File: src/rtl/demux1to8_32bit_reg.sv
// Registered 1-to-8 demultiplexer for WIDTH-bit words with a valid/ready handshake
// on the input and a one-entry buffer per output lane; lanes stall independently.
module demux1to8_32bit_reg #(
    parameter int WIDTH = 32,
    parameter int CNT_W = 16
) (
    input  logic             clk,
    input  logic             reset,
    input  logic [0:WIDTH-1] in,
    input  logic [0:2]       sel,
    input  logic             in_valid,
    output logic             in_ready,
    output logic [0:WIDTH-1] out0,
    output logic [0:WIDTH-1] out1,
    output logic [0:WIDTH-1] out2,
    output logic [0:WIDTH-1] out3,
    output logic [0:WIDTH-1] out4,
    output logic [0:WIDTH-1] out5,
    output logic [0:WIDTH-1] out6,
    output logic [0:WIDTH-1] out7,
    output logic [0:7]       out_valid,
    input  logic [0:7]       out_ready,
    output logic [0:CNT_W-1] count
);

    logic [0:WIDTH-1] data_q [0:7];
    logic [0:WIDTH-1] data_d [0:7];
    logic [0:7]       valid_q;
    logic [0:7]       valid_d;
    logic [0:CNT_W-1] count_q;
    logic [0:CNT_W-1] count_d;
    logic             acc_s;

    // A full lane may refill in the cycle it drains, so ready looks at the lane's consumer too.
    always_comb begin
        in_ready = !reset && (!valid_q[sel] || out_ready[sel]);
        acc_s    = in_valid && in_ready;
    end

    // Per-lane next state: reset, then load (wins over drain), then drain, else hold.
    always_comb begin
        for (int k = 0; k < 8; k++) begin
            data_d[k]  = data_q[k];
            valid_d[k] = valid_q[k];
            if (reset) begin
                data_d[k]  = '0;
                valid_d[k] = 1'b0;
            end else if (acc_s && (sel == 3'(k))) begin
                data_d[k]  = in;
                valid_d[k] = 1'b1;
            end else if (valid_q[k] && out_ready[k]) begin
                valid_d[k] = 1'b0;
            end else begin
                valid_d[k] = valid_q[k];
            end
        end
    end

    // Accepted-word counter, wraps silently.
    always_comb begin
        count_d = count_q;
        if (reset) begin
            count_d = '0;
        end else if (acc_s) begin
            count_d = count_q + CNT_W'(1);
        end else begin
            count_d = count_q;
        end
    end

    // State registers.
    always_ff @(posedge clk) begin
        data_q  <= data_d;
        valid_q <= valid_d;
        count_q <= count_d;
    end

    // Output wiring straight from the registers.
    always_comb begin
        out0      = data_q[0];
        out1      = data_q[1];
        out2      = data_q[2];
        out3      = data_q[3];
        out4      = data_q[4];
        out5      = data_q[5];
        out6      = data_q[6];
        out7      = data_q[7];
        out_valid = valid_q;
        count     = count_q;
    end

endmodule

File: config.mk
export PLATFORM = asap7
export DESIGN_NAME = demux1to8_32bit_reg
export DESIGN_NICKNAME = d
export VERILOG_FILES = /design/src/rtl/demux1to8_32bit_reg.sv
export SDC_FILE = /design/constraint.sdc
export NUM_CORES = 1
export LEC_CHECK = 0
export BUFFER_PORTS_ARGS = -buffer_cell BUFx2_ASAP7_75t_R
export CORE_ASPECT_RATIO = 0.6
export CORE_MARGIN = 1
export CORE_UTILIZATION = 40
export CORNER = BC
export DETAILED_ROUTE_END_ITERATION = 7
export GPL_ROUTABILITY_DRIVEN = 0
export PLACE_DENSITY = 0.69
export SLEW_MARGIN = 40
export SYNTH_ARGS = -nofsm -noshare
export SYNTH_HDL_FRONTEND = slang
export SYNTH_SLANG_ARGS = --single-unit
File: constraint.sdc
# times in ps, capacitances in fF
create_clock -name clk -period 560 [get_ports clk]
set_input_delay 84 -clock clk [delete_from_list [all_inputs] [get_ports clk]]
set_output_delay 84 -clock clk [all_outputs]
set_load 2 [all_outputs]
==> run_results.csv, run 1 <==
group,metric,value,unit
critical_path,crit_family,"simple AND/OR/NAND/NOR gates",
grt,grt_pass1_wl,6500,um
final_layout,n_antenna_cell,0,
critical_path,r2r_end,"out3[22]",
clock_tree,cts_resized,0,
floorplan,rows,58,
flow_run,maxCapViolations,0,
floorplan,dieArea,512,um2
final_layout,area_growth_syn_to_layout,15.9,%
floorplan,die_height,17.9,um
routing,first_pass_iters,4,
final_layout,fill_cells,2084,
power_and_ir_drop,p_per_area,7460,nW/um2
routing,vias,13100,
critical_path,endpoint_kind,"flip-flop",
power_and_ir_drop,finalPower,1.46,mW
logic_synthesis,synth_ff_type,"DFFHQNx1",
logic_synthesis,ys_seq_area_share,48.2,%
final_layout,finish.utilization,47.3,%
sta,fin_crit_sh,61.8,%
sta,drv_slew,0,
routing,drtAntennaViolNets,0,
floorplan,die-width,28.6,um
critical_path,startpoint_type,"input port",
floorplan,io_pins,327,
outcome,status,"complete, no violations",
clock_tree,cts_setup_buffers,0,
critical_path,crit_chain,"BUFx2, INVx3, AO211x2, AO32x1, AND4x2, NAND2x2, OA211x2",
logic_synthesis,yosys_warnings,1,
critical_path,r2r_slack,230,ps
clock_tree,cts.sinks,280,
min_path,hold_class,"input port to flip-flop",
min_path,hold_start,"out_ready[1]",
sta,max_freq,2890,MHz
grt,grt_usage,9.97,%
sta,fin_skew,6.74,ps
final_layout,nets,1615,
routing,drtIter0Drc,403,
clock_tree,cts_tree,"built",
floorplan,start_util,40.8,%
logic_synthesis,synthArstFlopShare,0,%
final_layout,multi_input_area,65.4,um2
routing,remaining_drc_errors,0,
critical_path,critPathMaxFanout,33,
floorplan,coreArea,415,um2
sta,period_needed,346,ps
sta,setup_ws,214,ps
final_layout,seq_area,81.6,um2
clock_tree,htreeDepth,1,
routing,routed_wl,4460,um
min_path,holdPathStages,3,
critical_path,path_buf_inv,2,
clock_tree,clock_latency,65,ps
sta,hold_viol_final,0,
min_path,whs_endpoint,"out_valid[1]",
logic_synthesis,ys_ff_latch,280,
critical_path,critPathMaxStageDelay,73,ps
critical_path,ff2ff_path_depth,6,
power_and_ir_drop,ir_worst_vdd,0.00355,V
placement,place_inst,1696,
clock_tree,path_clk_slew,20,ps
critical_path,crit_required,618,ps
grt,grt_pass1_vias,11400,
sta,setup_viol,0,
logic_synthesis,synthTopCellsByArea,"DFFHQNx1 48%, OA211x2 16%, AO21x1 8.7%, INVx1 7.4%, NAND2x1 5.3%",
critical_path,r2r_start,"out_valid[3]",
placement,hpwl,3010,um
placement,pre_cts_slack,151,ps
placement,io_buffers,326,
clock_tree,holdBufCountCts,0,
clock_tree,numCtsBuffers,15,
logic_synthesis,synthTopCellsByCount,"285 x INVx1, 280 x DFFHQNx1, 227 x OA211x2, 169 x AO21x1, 103 x NAND2x1",
grt,grt_overflow,0,
logic_synthesis,syn_nets,1361,
grt,grt_max_degree,163,
logic_synthesis,syn_avg_cell_area,0.129,um2
logic_synthesis,synth_area,169,um2
final_layout,finalNonFillerCells,1723,
logic_synthesis,syn_inst,1315,
logic_synthesis,netlist.area_leader.share,48.2,%
critical_path,worstPathArrival,404,ps
sta,tns,0,ps
sta,rsz0062_at_grt,"false",
final_layout,final_layout_size_suffix_gt1_share,40.6,%
power_and_ir_drop,p_leak,134,nW
routing,via_per_inst,7.58,
critical_path,critPathSlowestCell,"AND4x2",
clock_tree,root_buffer,"BUFx8",
critical_path,crit_type,"input port to flip-flop",
sta,worst-slew-pin-transition,183,ps
sta,relSlewSlack,42.8,%
logic_synthesis,synth_cell_types,33,
routing,wire_per_inst,2.59,um
logic_synthesis,synth_top_cell_by_area,"DFFHQNx1",
clock_tree,clk_path_buf_depth,3,
logic_synthesis,synth.most_common_cell,"INVx1",
==> worst max path at each step <==
stage	start	end	slack, ps	cells past startpoint
floorplan	sel[0]	in_ready	268	6
global placement	sel[1]	out3[17]	154	7
detailed placement	sel[1]	out3[21]	151	7
CTS	sel[2]	in_ready	222	7
global route	sel[1]	out3[21]	209	7
finish	sel[1]	out3[22]	214	7
==> routing by layer <==
layer,up-vias,wire (um),GRT usage [%]
M1,4846,-,-
M2,7003,1790,24.9
M7,-,0,0
M5,0,180,2.22
M6,0,0,0
M4,245,568,3.76
M3,960,1920,18.1
==> per-stage QoR <==
step	cell area, um2	hold slack, ps
detailed placement	190	43.4
global route	196	33.1
CTS	196	34.7
finish	196	36.8
global placement	189	43.1
floorplan	169	41.8
==> kinds of logic (layout without fill, tap and decap cells) <==
kind of cell,Yosys count,count (layout),synth area share (%)
buf+inv,392,654,13.1
simple gates,208,208,11.3
compound gates,435,435,27.3
flops,280,280,48.2
==> sequential cells by signal, indices dropped and copies added, names as in the netlist <==
register	flops
count	16
out0	32
out1	32
out2	32
out3	32
out4	32
out5	32
out6	32
out7	32
out_valid	8
==> worst reg2reg max path, stage by stage (launching register included) <==
cell	delay, ps
DFFHQNx1	46
AND2x2	18
AO211x2	19
AO32x1	45
AND4x2	75
NAND2x2	68
OA211x2	53
==> cell type report <==
| class | count | share of cell area, % |
|---|---|---|
| clock buffers | 18 | 2.55 |
| clock inverters | 7 | 0.498 |
| inverters | 288 | 6.47 |
| multi-input cells | 643 | 33.3 |
| flip-flops and latches | 280 | 41.6 |
| well taps | 146 | 2.17 |
| repair buffers | 341 | 13.4 |
==> cells in the final DEF, fill, tap and decap left out, types with 5 or more instances in the layout <==
cell type / n
BUFx2: 327
INVx1: 284
DFFHQNx1: 280
OA211x2: 227
AO21x1: 168
NAND2x1: 103
AND3x1: 41
BUFx16f: 16
NOR2x1: 12
AOI21x1: 12
OA21x2: 11
AND4x1: 10
OR3x1: 9
OR2x2: 7
BUFx3: 7
AND5x1: 6
AND2x2: 5
AO211x2: 5
AO21x2: 5
==> report_power, final <==
part	internal (mW)	leakage (nW)	switching [mW]
clock	0.262	5.59	0.281
combinational	0.0569	82.2	0.0820
sequential	0.776	46.1	0.00762
total	1.09	134	0.370
Power figures use the tool's default switching activity.
==> run 2, diff against run 1 <==
==> constraint.sdc (replaced) <==
# times in ps, capacitances in fF
create_clock -name clk -period 360 [get_ports clk]
set_input_delay 54 -clock clk [delete_from_list [all_inputs] [get_ports clk]]
set_output_delay 54 -clock clk [all_outputs]
set_load 2 [all_outputs]
==> run 2 against run 1 <==
  * Clock power up 48%
  * Sequential share of layout area about the same
  * Die area unchanged
  * Wire length up 1.7%
  * Largest power group unchanged
  * Utilization down 0.056 points
  * Setup slack worse by 150 ps
  * Final cell count up 0.29%
  * Critical path depth down 1
  * Count of clock-buffer cells in the layout unchanged
  * Power up 53%
  * Sequential power up 56%
  * Worst hold slack worse by 31 ps
  * Critical path type is now flip-flop to primary output
==> run_results.csv, run 2 (same netlist as run 1, synthesis figures left out) <==
group,metric,value,unit
final_layout,layout_commonest_cell,"BUFx2",
clock_tree,cts_setup_buffers,0,
critical_path,crit_required,306,ps
floorplan,dieArea,512,um2
min_path,hold_class,"input port to flip-flop",
floorplan,start_util,40.8,%
floorplan,die_height,17.9,um
sta,max_freq,3350,MHz
final_layout,area_growth_syn_to_layout,15.8,%
sta,rsz0062_at_grt,"false",
critical_path,critPathMaxFanout,7,
final_layout,n_antenna_cell,0,
critical_path,r2r_end,"out0[20]",
sta,worst-slew-pin-transition,176,ps
clock_tree,clock_latency,65,ps
clock_tree,clk_path_buf_depth,3,
placement,io_buffers,326,
floorplan,die-width,28.6,um
sta,fin_skew,7.38,ps
grt,grt_usage,10.1,%
routing,drtAntennaViolNets,0,
sta,relSlewSlack,45.1,%
sta,setup_ws,61.1,ps
final_layout,nets,1625,
clock_tree,cts.sinks,280,
critical_path,r2r_slack,91,ps
critical_path,worstPathArrival,245,ps
final_layout,final_layout_size_suffix_gt1_share,40.8,%
routing,remaining_drc_errors,0,
final_layout,fin_area,196,um2
clock_tree,htreeDepth,1,
routing,wire_per_inst,2.63,um
clock_tree,root_buffer,"BUFx8",
clock_tree,numCtsBuffers,15,
routing,via_per_inst,7.55,
clock_tree,holdBufCountCts,0,
critical_path,r2r_start,"out_valid[6]",
power_and_ir_drop,p_per_area,11400,nW/um2
outcome,status,"complete, no violations",
sta,period_needed,299,ps
power_and_ir_drop,ir_worst_vdd,0.00600,V
clock_tree,path_clk_slew,19,ps
grt,grt_overflow,0,
floorplan,io_pins,327,
clock_tree,cts_tree,"built",
critical_path,startpoint_type,"flip-flop",
final_layout,mostFrequentLayoutCells,"326 x BUFx2, 284 x INVx1, 280 x DFFHQNx1, 227 x OA211x2, 169 x AO21x1",
critical_path,crit_type,"flip-flop to primary output",
power_and_ir_drop,finalPower,2.24,mW
routing,first_pass_iters,4,
sta,drv_slew,0,
final_layout,finish.utilization,47.2,%
grt,grt_pass1_vias,11400,
sta,hold_viol_final,0,
floorplan,rows,58,
sta,holdWs,5.97,ps
critical_path,endpoint_kind,"primary output",
sta,fin_crit_sh,83.0,%
clock_tree,cts_resized,0,
grt,grt_max_degree,100,
placement,place_inst,1708,
min_path,hold_start,"out_ready[2]",
min_path,holdPathStages,3,
routing,drtIter0Drc,341,
critical_path,crit_chain,"NAND2x1, OA211x2, AO21x2, AO221x2, INVx3, BUFx2",
sta,setup_viol,0,
placement,pre_cts_slack,42.7,ps
critical_path,critPathMaxStageDelay,47,ps
floorplan,coreArea,415,um2
grt,grt_pass1_wl,6600,um
routing,routed_wl,4540,um
critical_path,critPathSlowestCell,"DFFHQNx1",
min_path,whs_endpoint,"out_valid[2]",
routing,vias,13000,
power_and_ir_drop,p_leak,134,nW
final_layout,finalNonFillerCells,1728,
placement,place_area,191,um2
flow_run,maxCapViolations,0,
placement,hpwl,3150,um
sta,tns,0,ps
critical_path,ff2ff_path_depth,7,
==> run 2: changes by cell type in the layout (fill, tap and decap cells not counted), moves of 2 or more <==
cell	delta
BUFx6f	+4
BUFx3	+9
BUFx16f	-4
INVx5	-2
==> run 2: how the worst max path moves through the flow <==
| stage | from | end | slack (ps) | cells after the start |
|---|---|---|---|---|
| after detailed placement | sel[1] | out3[17] | 43 | 7 |
| final | out_valid[6] | in_ready | 61 | 6 |
| after global routing | out_valid[6] | in_ready | 52 | 6 |
| after floorplan | sel[0] | count[0] | 121 | 9 |
| after global placement | sel[1] | out3[17] | 48 | 7 |
| after CTS | out_valid[6] | in_ready | 61 | 6 |
==> run 2: per-layer routing <==
metal	vias to the layer above	routed length (um)	global-route usage [%]
M1	4861	-	-
M2	6954	1850	25.8
M3	991	1920	17.9
M4	236	600	4.06
M5	2	171	2.10
M6	0	0	0
M7	-	0	0
==> run 2: final cells by class <==
type                            count  area (um2)
Fill cell                        2108         219
Tap cell                          146        4.26
Multi-Input combinational cell    643        65.4
Timing Repair Buffer              351        26.8
Clock inverter                      2       0.190
Sequential cell                   280        81.6
Inverter                          288        12.7
Clock buffer                       18        5.04
==> run 2: power by group <==
| part | total [mW] | internal (mW) | switching (mW) |
|---|---|---|---|
| sequential | 1.22 | 1.21 | 0.0119 |
| clock | 0.804 | 0.397 | 0.407 |
| combinational | 0.218 | 0.0895 | 0.128 |
==> run 2: critical path: cells and delay by family (launching register included) <==
family                 cells  cell delay, ps
AOI/OAI and AO/OA          3              90
DFF                        1              47
buffers and inverters      2              30
and+or+nand+nor            1               8
==> run 3, diff against run 2 <==
--- a/config.mk
+++ b/config.mk
@@ -5,6 +5,7 @@
 export SDC_FILE = /design/constraint.sdc
 export NUM_CORES = 1
 export LEC_CHECK = 0
+export ABC_AREA = 1
 export BUFFER_PORTS_ARGS = -buffer_cell BUFx2_ASAP7_75t_R
 export CORE_ASPECT_RATIO = 0.6
 export CORE_MARGIN = 1
@@ -12,7 +13,7 @@
 export CORNER = BC
 export DETAILED_ROUTE_END_ITERATION = 7
 export GPL_ROUTABILITY_DRIVEN = 0
-export PLACE_DENSITY = 0.69
+export PLACE_DENSITY = 0.67
 export SLEW_MARGIN = 40
 export SYNTH_ARGS = -nofsm -noshare
 export SYNTH_HDL_FRONTEND = slang
==> constraint.sdc (replaced) <==
# times in ps, capacitances in fF
create_clock -name clk -period 310 [get_ports clk]
set_input_delay 46.5 -clock clk [delete_from_list [all_inputs] [get_ports clk]]
set_output_delay 46.5 -clock clk [all_outputs]
set_load 2 [all_outputs]
==> run 3 against run 2 <==
  * Setup slack worse by 39 ps
  * Power is 31% higher
  * Global-route usage is 1.0 points higher
  * Count of clock-buffer cells in the layout is 7 higher
  * Largest power group unchanged
  * Clock skew is 0.52 ps lower
  * Combinational power is 84% higher
  * Utilization is 1.4 points lower
  * First-iteration DRC count is 7.9% lower
  * Die area is 31% higher
  * Via count is 27% higher
  * Critical path type is now flip-flop to flip-flop
  * Clock power is 42% higher
==> run_results.csv, run 3 <==
group,metric,value,unit
final_layout,finalNonFillerCells,2112,
sta,period_needed,288,ps
floorplan,die-width,32.7,um
clock_tree,cts_setup_buffers,0,
logic_synthesis,ys_ff_latch,280,
power_and_ir_drop,p_per_area,11400,nW/um2
sta,rsz0062_at_grt,"false",
sta,setup_ws,22.3,ps
critical_path,crit_type,"flip-flop to flip-flop",
power_and_ir_drop,p_leak,163,nW
logic_synthesis,synthTopCellsByCount,"301 x INVx1, 280 x DFFHQNx1, 279 x AOI21x1, 263 x OAI21x1, 262 x NAND3x1",
logic_synthesis,netlist.area_leader.share,36.0,%
routing,drtAntennaViolNets,0,
logic_synthesis,synth.most_common_cell,"INVx1",
critical_path,startpoint_type,"flip-flop",
floorplan,dieArea,670,um2
sta,hold_viol_final,0,
clock_tree,path_clk_slew,15,ps
sta,setup_viol,0,
final_layout,seq_area,81.6,um2
sta,tns,0,ps
clock_tree,clk_path_buf_depth,3,
grt,grt_usage,11.1,%
logic_synthesis,syn_inst,1688,
sta,holdWs,4.81,ps
power_and_ir_drop,comb_power_share,13.7,%
routing,first_pass_iters,4,
final_layout,layout_commonest_cell,"BUFx2",
grt,grt_pass1_wl,9050,um
clock_tree,clock_latency,67,ps
placement,io_buffers,326,
sta,fin_skew,6.87,ps
placement,hpwl,4430,um
final_layout,nets,1977,
grt,grt_pass1_vias,14600,
critical_path,worstPathArrival,347,ps
logic_synthesis,synthTopCellsByArea,"DFFHQNx1 36%, NAND3x1 19%, AOI21x1 14%, OAI21x1 14%, INVx1 5.8%",
clock_tree,cts.sinks,280,
final_layout,multi_input_area,118,um2
routing,remaining_drc_errors,0,
final_layout,final_layout_size_suffix_gt1_share,23.8,%
floorplan,io_pins,327,
floorplan,coreArea,563,um2
power_and_ir_drop,p_int,2.09,mW
power_and_ir_drop,netSwitchingFraction,28.5,%
floorplan,rows,68,
routing,routed_wl,6370,um
power_and_ir_drop,power.switching,0.837,mW
sta,relSlewSlack,29.9,%
logic_synthesis,synth_ff_type,"DFFHQNx1",
grt,grt_max_degree,69,
logic_synthesis,synth_area,227,um2
min_path,holdPathStages,3,
clock_tree,cts_tree,"built",
sta,drv_slew,0,
logic_synthesis,yosys_warnings,1,
min_path,hold_class,"input port to flip-flop",
critical_path,critPathMaxFanout,68,
clock_tree,numCtsBuffers,16,
final_layout,n_antenna_cell,0,
final_layout,area_growth_syn_to_layout,13.7,%
clock_tree,root_buffer,"BUFx8",
placement,pre_cts_slack,22.7,ps
floorplan,die_height,20.4,um
routing,drtIter0Drc,314,
grt,grt_overflow,0,
final_layout,fill_cells,2750,
sta,max_freq,3480,MHz
routing,vias,16600,
flow_run,maxCapViolations,0,
logic_synthesis,syn_nets,1734,
critical_path,endpoint_kind,"flip-flop",
logic_synthesis,syn_avg_cell_area,0.134,um2
logic_synthesis,synth_cell_types,25,
critical_path,ff2ff_path_depth,9,
power_and_ir_drop,seq_power_share,47.5,%
critical_path,crit_required,370,ps
final_layout,mostFrequentLayoutCells,"332 x BUFx2, 297 x INVx1, 280 x DFFHQNx1, 279 x AOI21x1, 263 x OAI21x1",
sta,fin_crit_sh,92.8,%
floorplan,start_util,40.3,%
placement,place_inst,2078,
final_layout,finish.utilization,45.8,%
clock_tree,htreeDepth,1,
power_and_ir_drop,ir_worst_vdd,0.00618,V
routing,wire_per_inst,3.02,um
sta,worst-slew-pin-transition,224,ps
logic_synthesis,synthArstFlopShare,0,%
power_and_ir_drop,power.share.clock,38.8,%
logic_synthesis,synth_top_cell_by_area,"DFFHQNx1",
outcome,status,"complete, no violations",
logic_synthesis,ys_seq_area_share,36.0,%
routing,via_per_inst,7.86,
## run 3: cell families (layout without fill, tap and decap cells)
family,Yosys count,in the layout,synth area share (%)
flip-flops,280,280,36.0
buffers and inverters,479,732,12.0
AO/OA/AOI/OAI,556,556,28.5
XOR/XNOR,12,12,0.848
AND/OR/NAND/NOR,361,361,22.6
## run 3: timing repair
action / 4_1_cts / 5_1_grt
gates resized for setup: 0 / 0
hold buffers: 2 / 3
endpoints found under the hold margin: 2 / 3
## run 3: metrics by stage
| stage | power (mW) | area [um2] |
|---|---|---|
| global route | 2.98 | 258 |
| finish | 2.93 | 258 |
| global placement | 1.84 | 250 |
| detailed placement | 1.84 | 250 |
| CTS | 2.94 | 257 |
| floorplan | 1.76 | 227 |
## run 3: routing by layer
layer	vias to the layer above	routed length (um)	share of wire [%]	GRT usage, %
M6	0	0	0	0
M4	278	622	9.8	2.95
M5	0	244	3.8	2.13
M7	-	0	0	0
M2	9357	2450	38	26.5
M1	5910	-	-	-
M3	1058	3050	48	22.4
## run 3: area by class of cell
class	count	area share [%]
clock buffer	25	2.61
clock inverter	3	0.198
inverter	303	5.18
multi-input combinational	929	45.8
sequential	280	31.7
tap	171	1.93
timing repair buffer	401	12.6
## run 3: worst max-delay path, stage by stage (launching register included)
cell and delay (ps):
DFFHQNx1 48, NOR2x1 18, OAI21x1 14, AOI21x1 10
AOI21x1 16, NAND3x2 19, BUFx24 24, BUFx16f 16
OAI21x1 32, AOI21x1 12
## run 3: path summary, 6_finish.rpt
check                from            to  slack, ps
max          out_valid[4]      out6[28]         22
min          out_ready[1]  out_valid[1]          5
max reg2reg  out_valid[4]      out6[28]         22
min reg2reg      out1[20]      out1[20]         43
## run 3: power groups by stage
stage	sequential (mW)	combinational (mW)	clock (mW)
finish	1.39	0.401	1.14
global route	1.39	0.415	1.18
CTS	1.39	0.399	1.14
detailed placement	1.44	0.398	0
global placement	1.44	0.397	0
floorplan	1.44	0.317	0
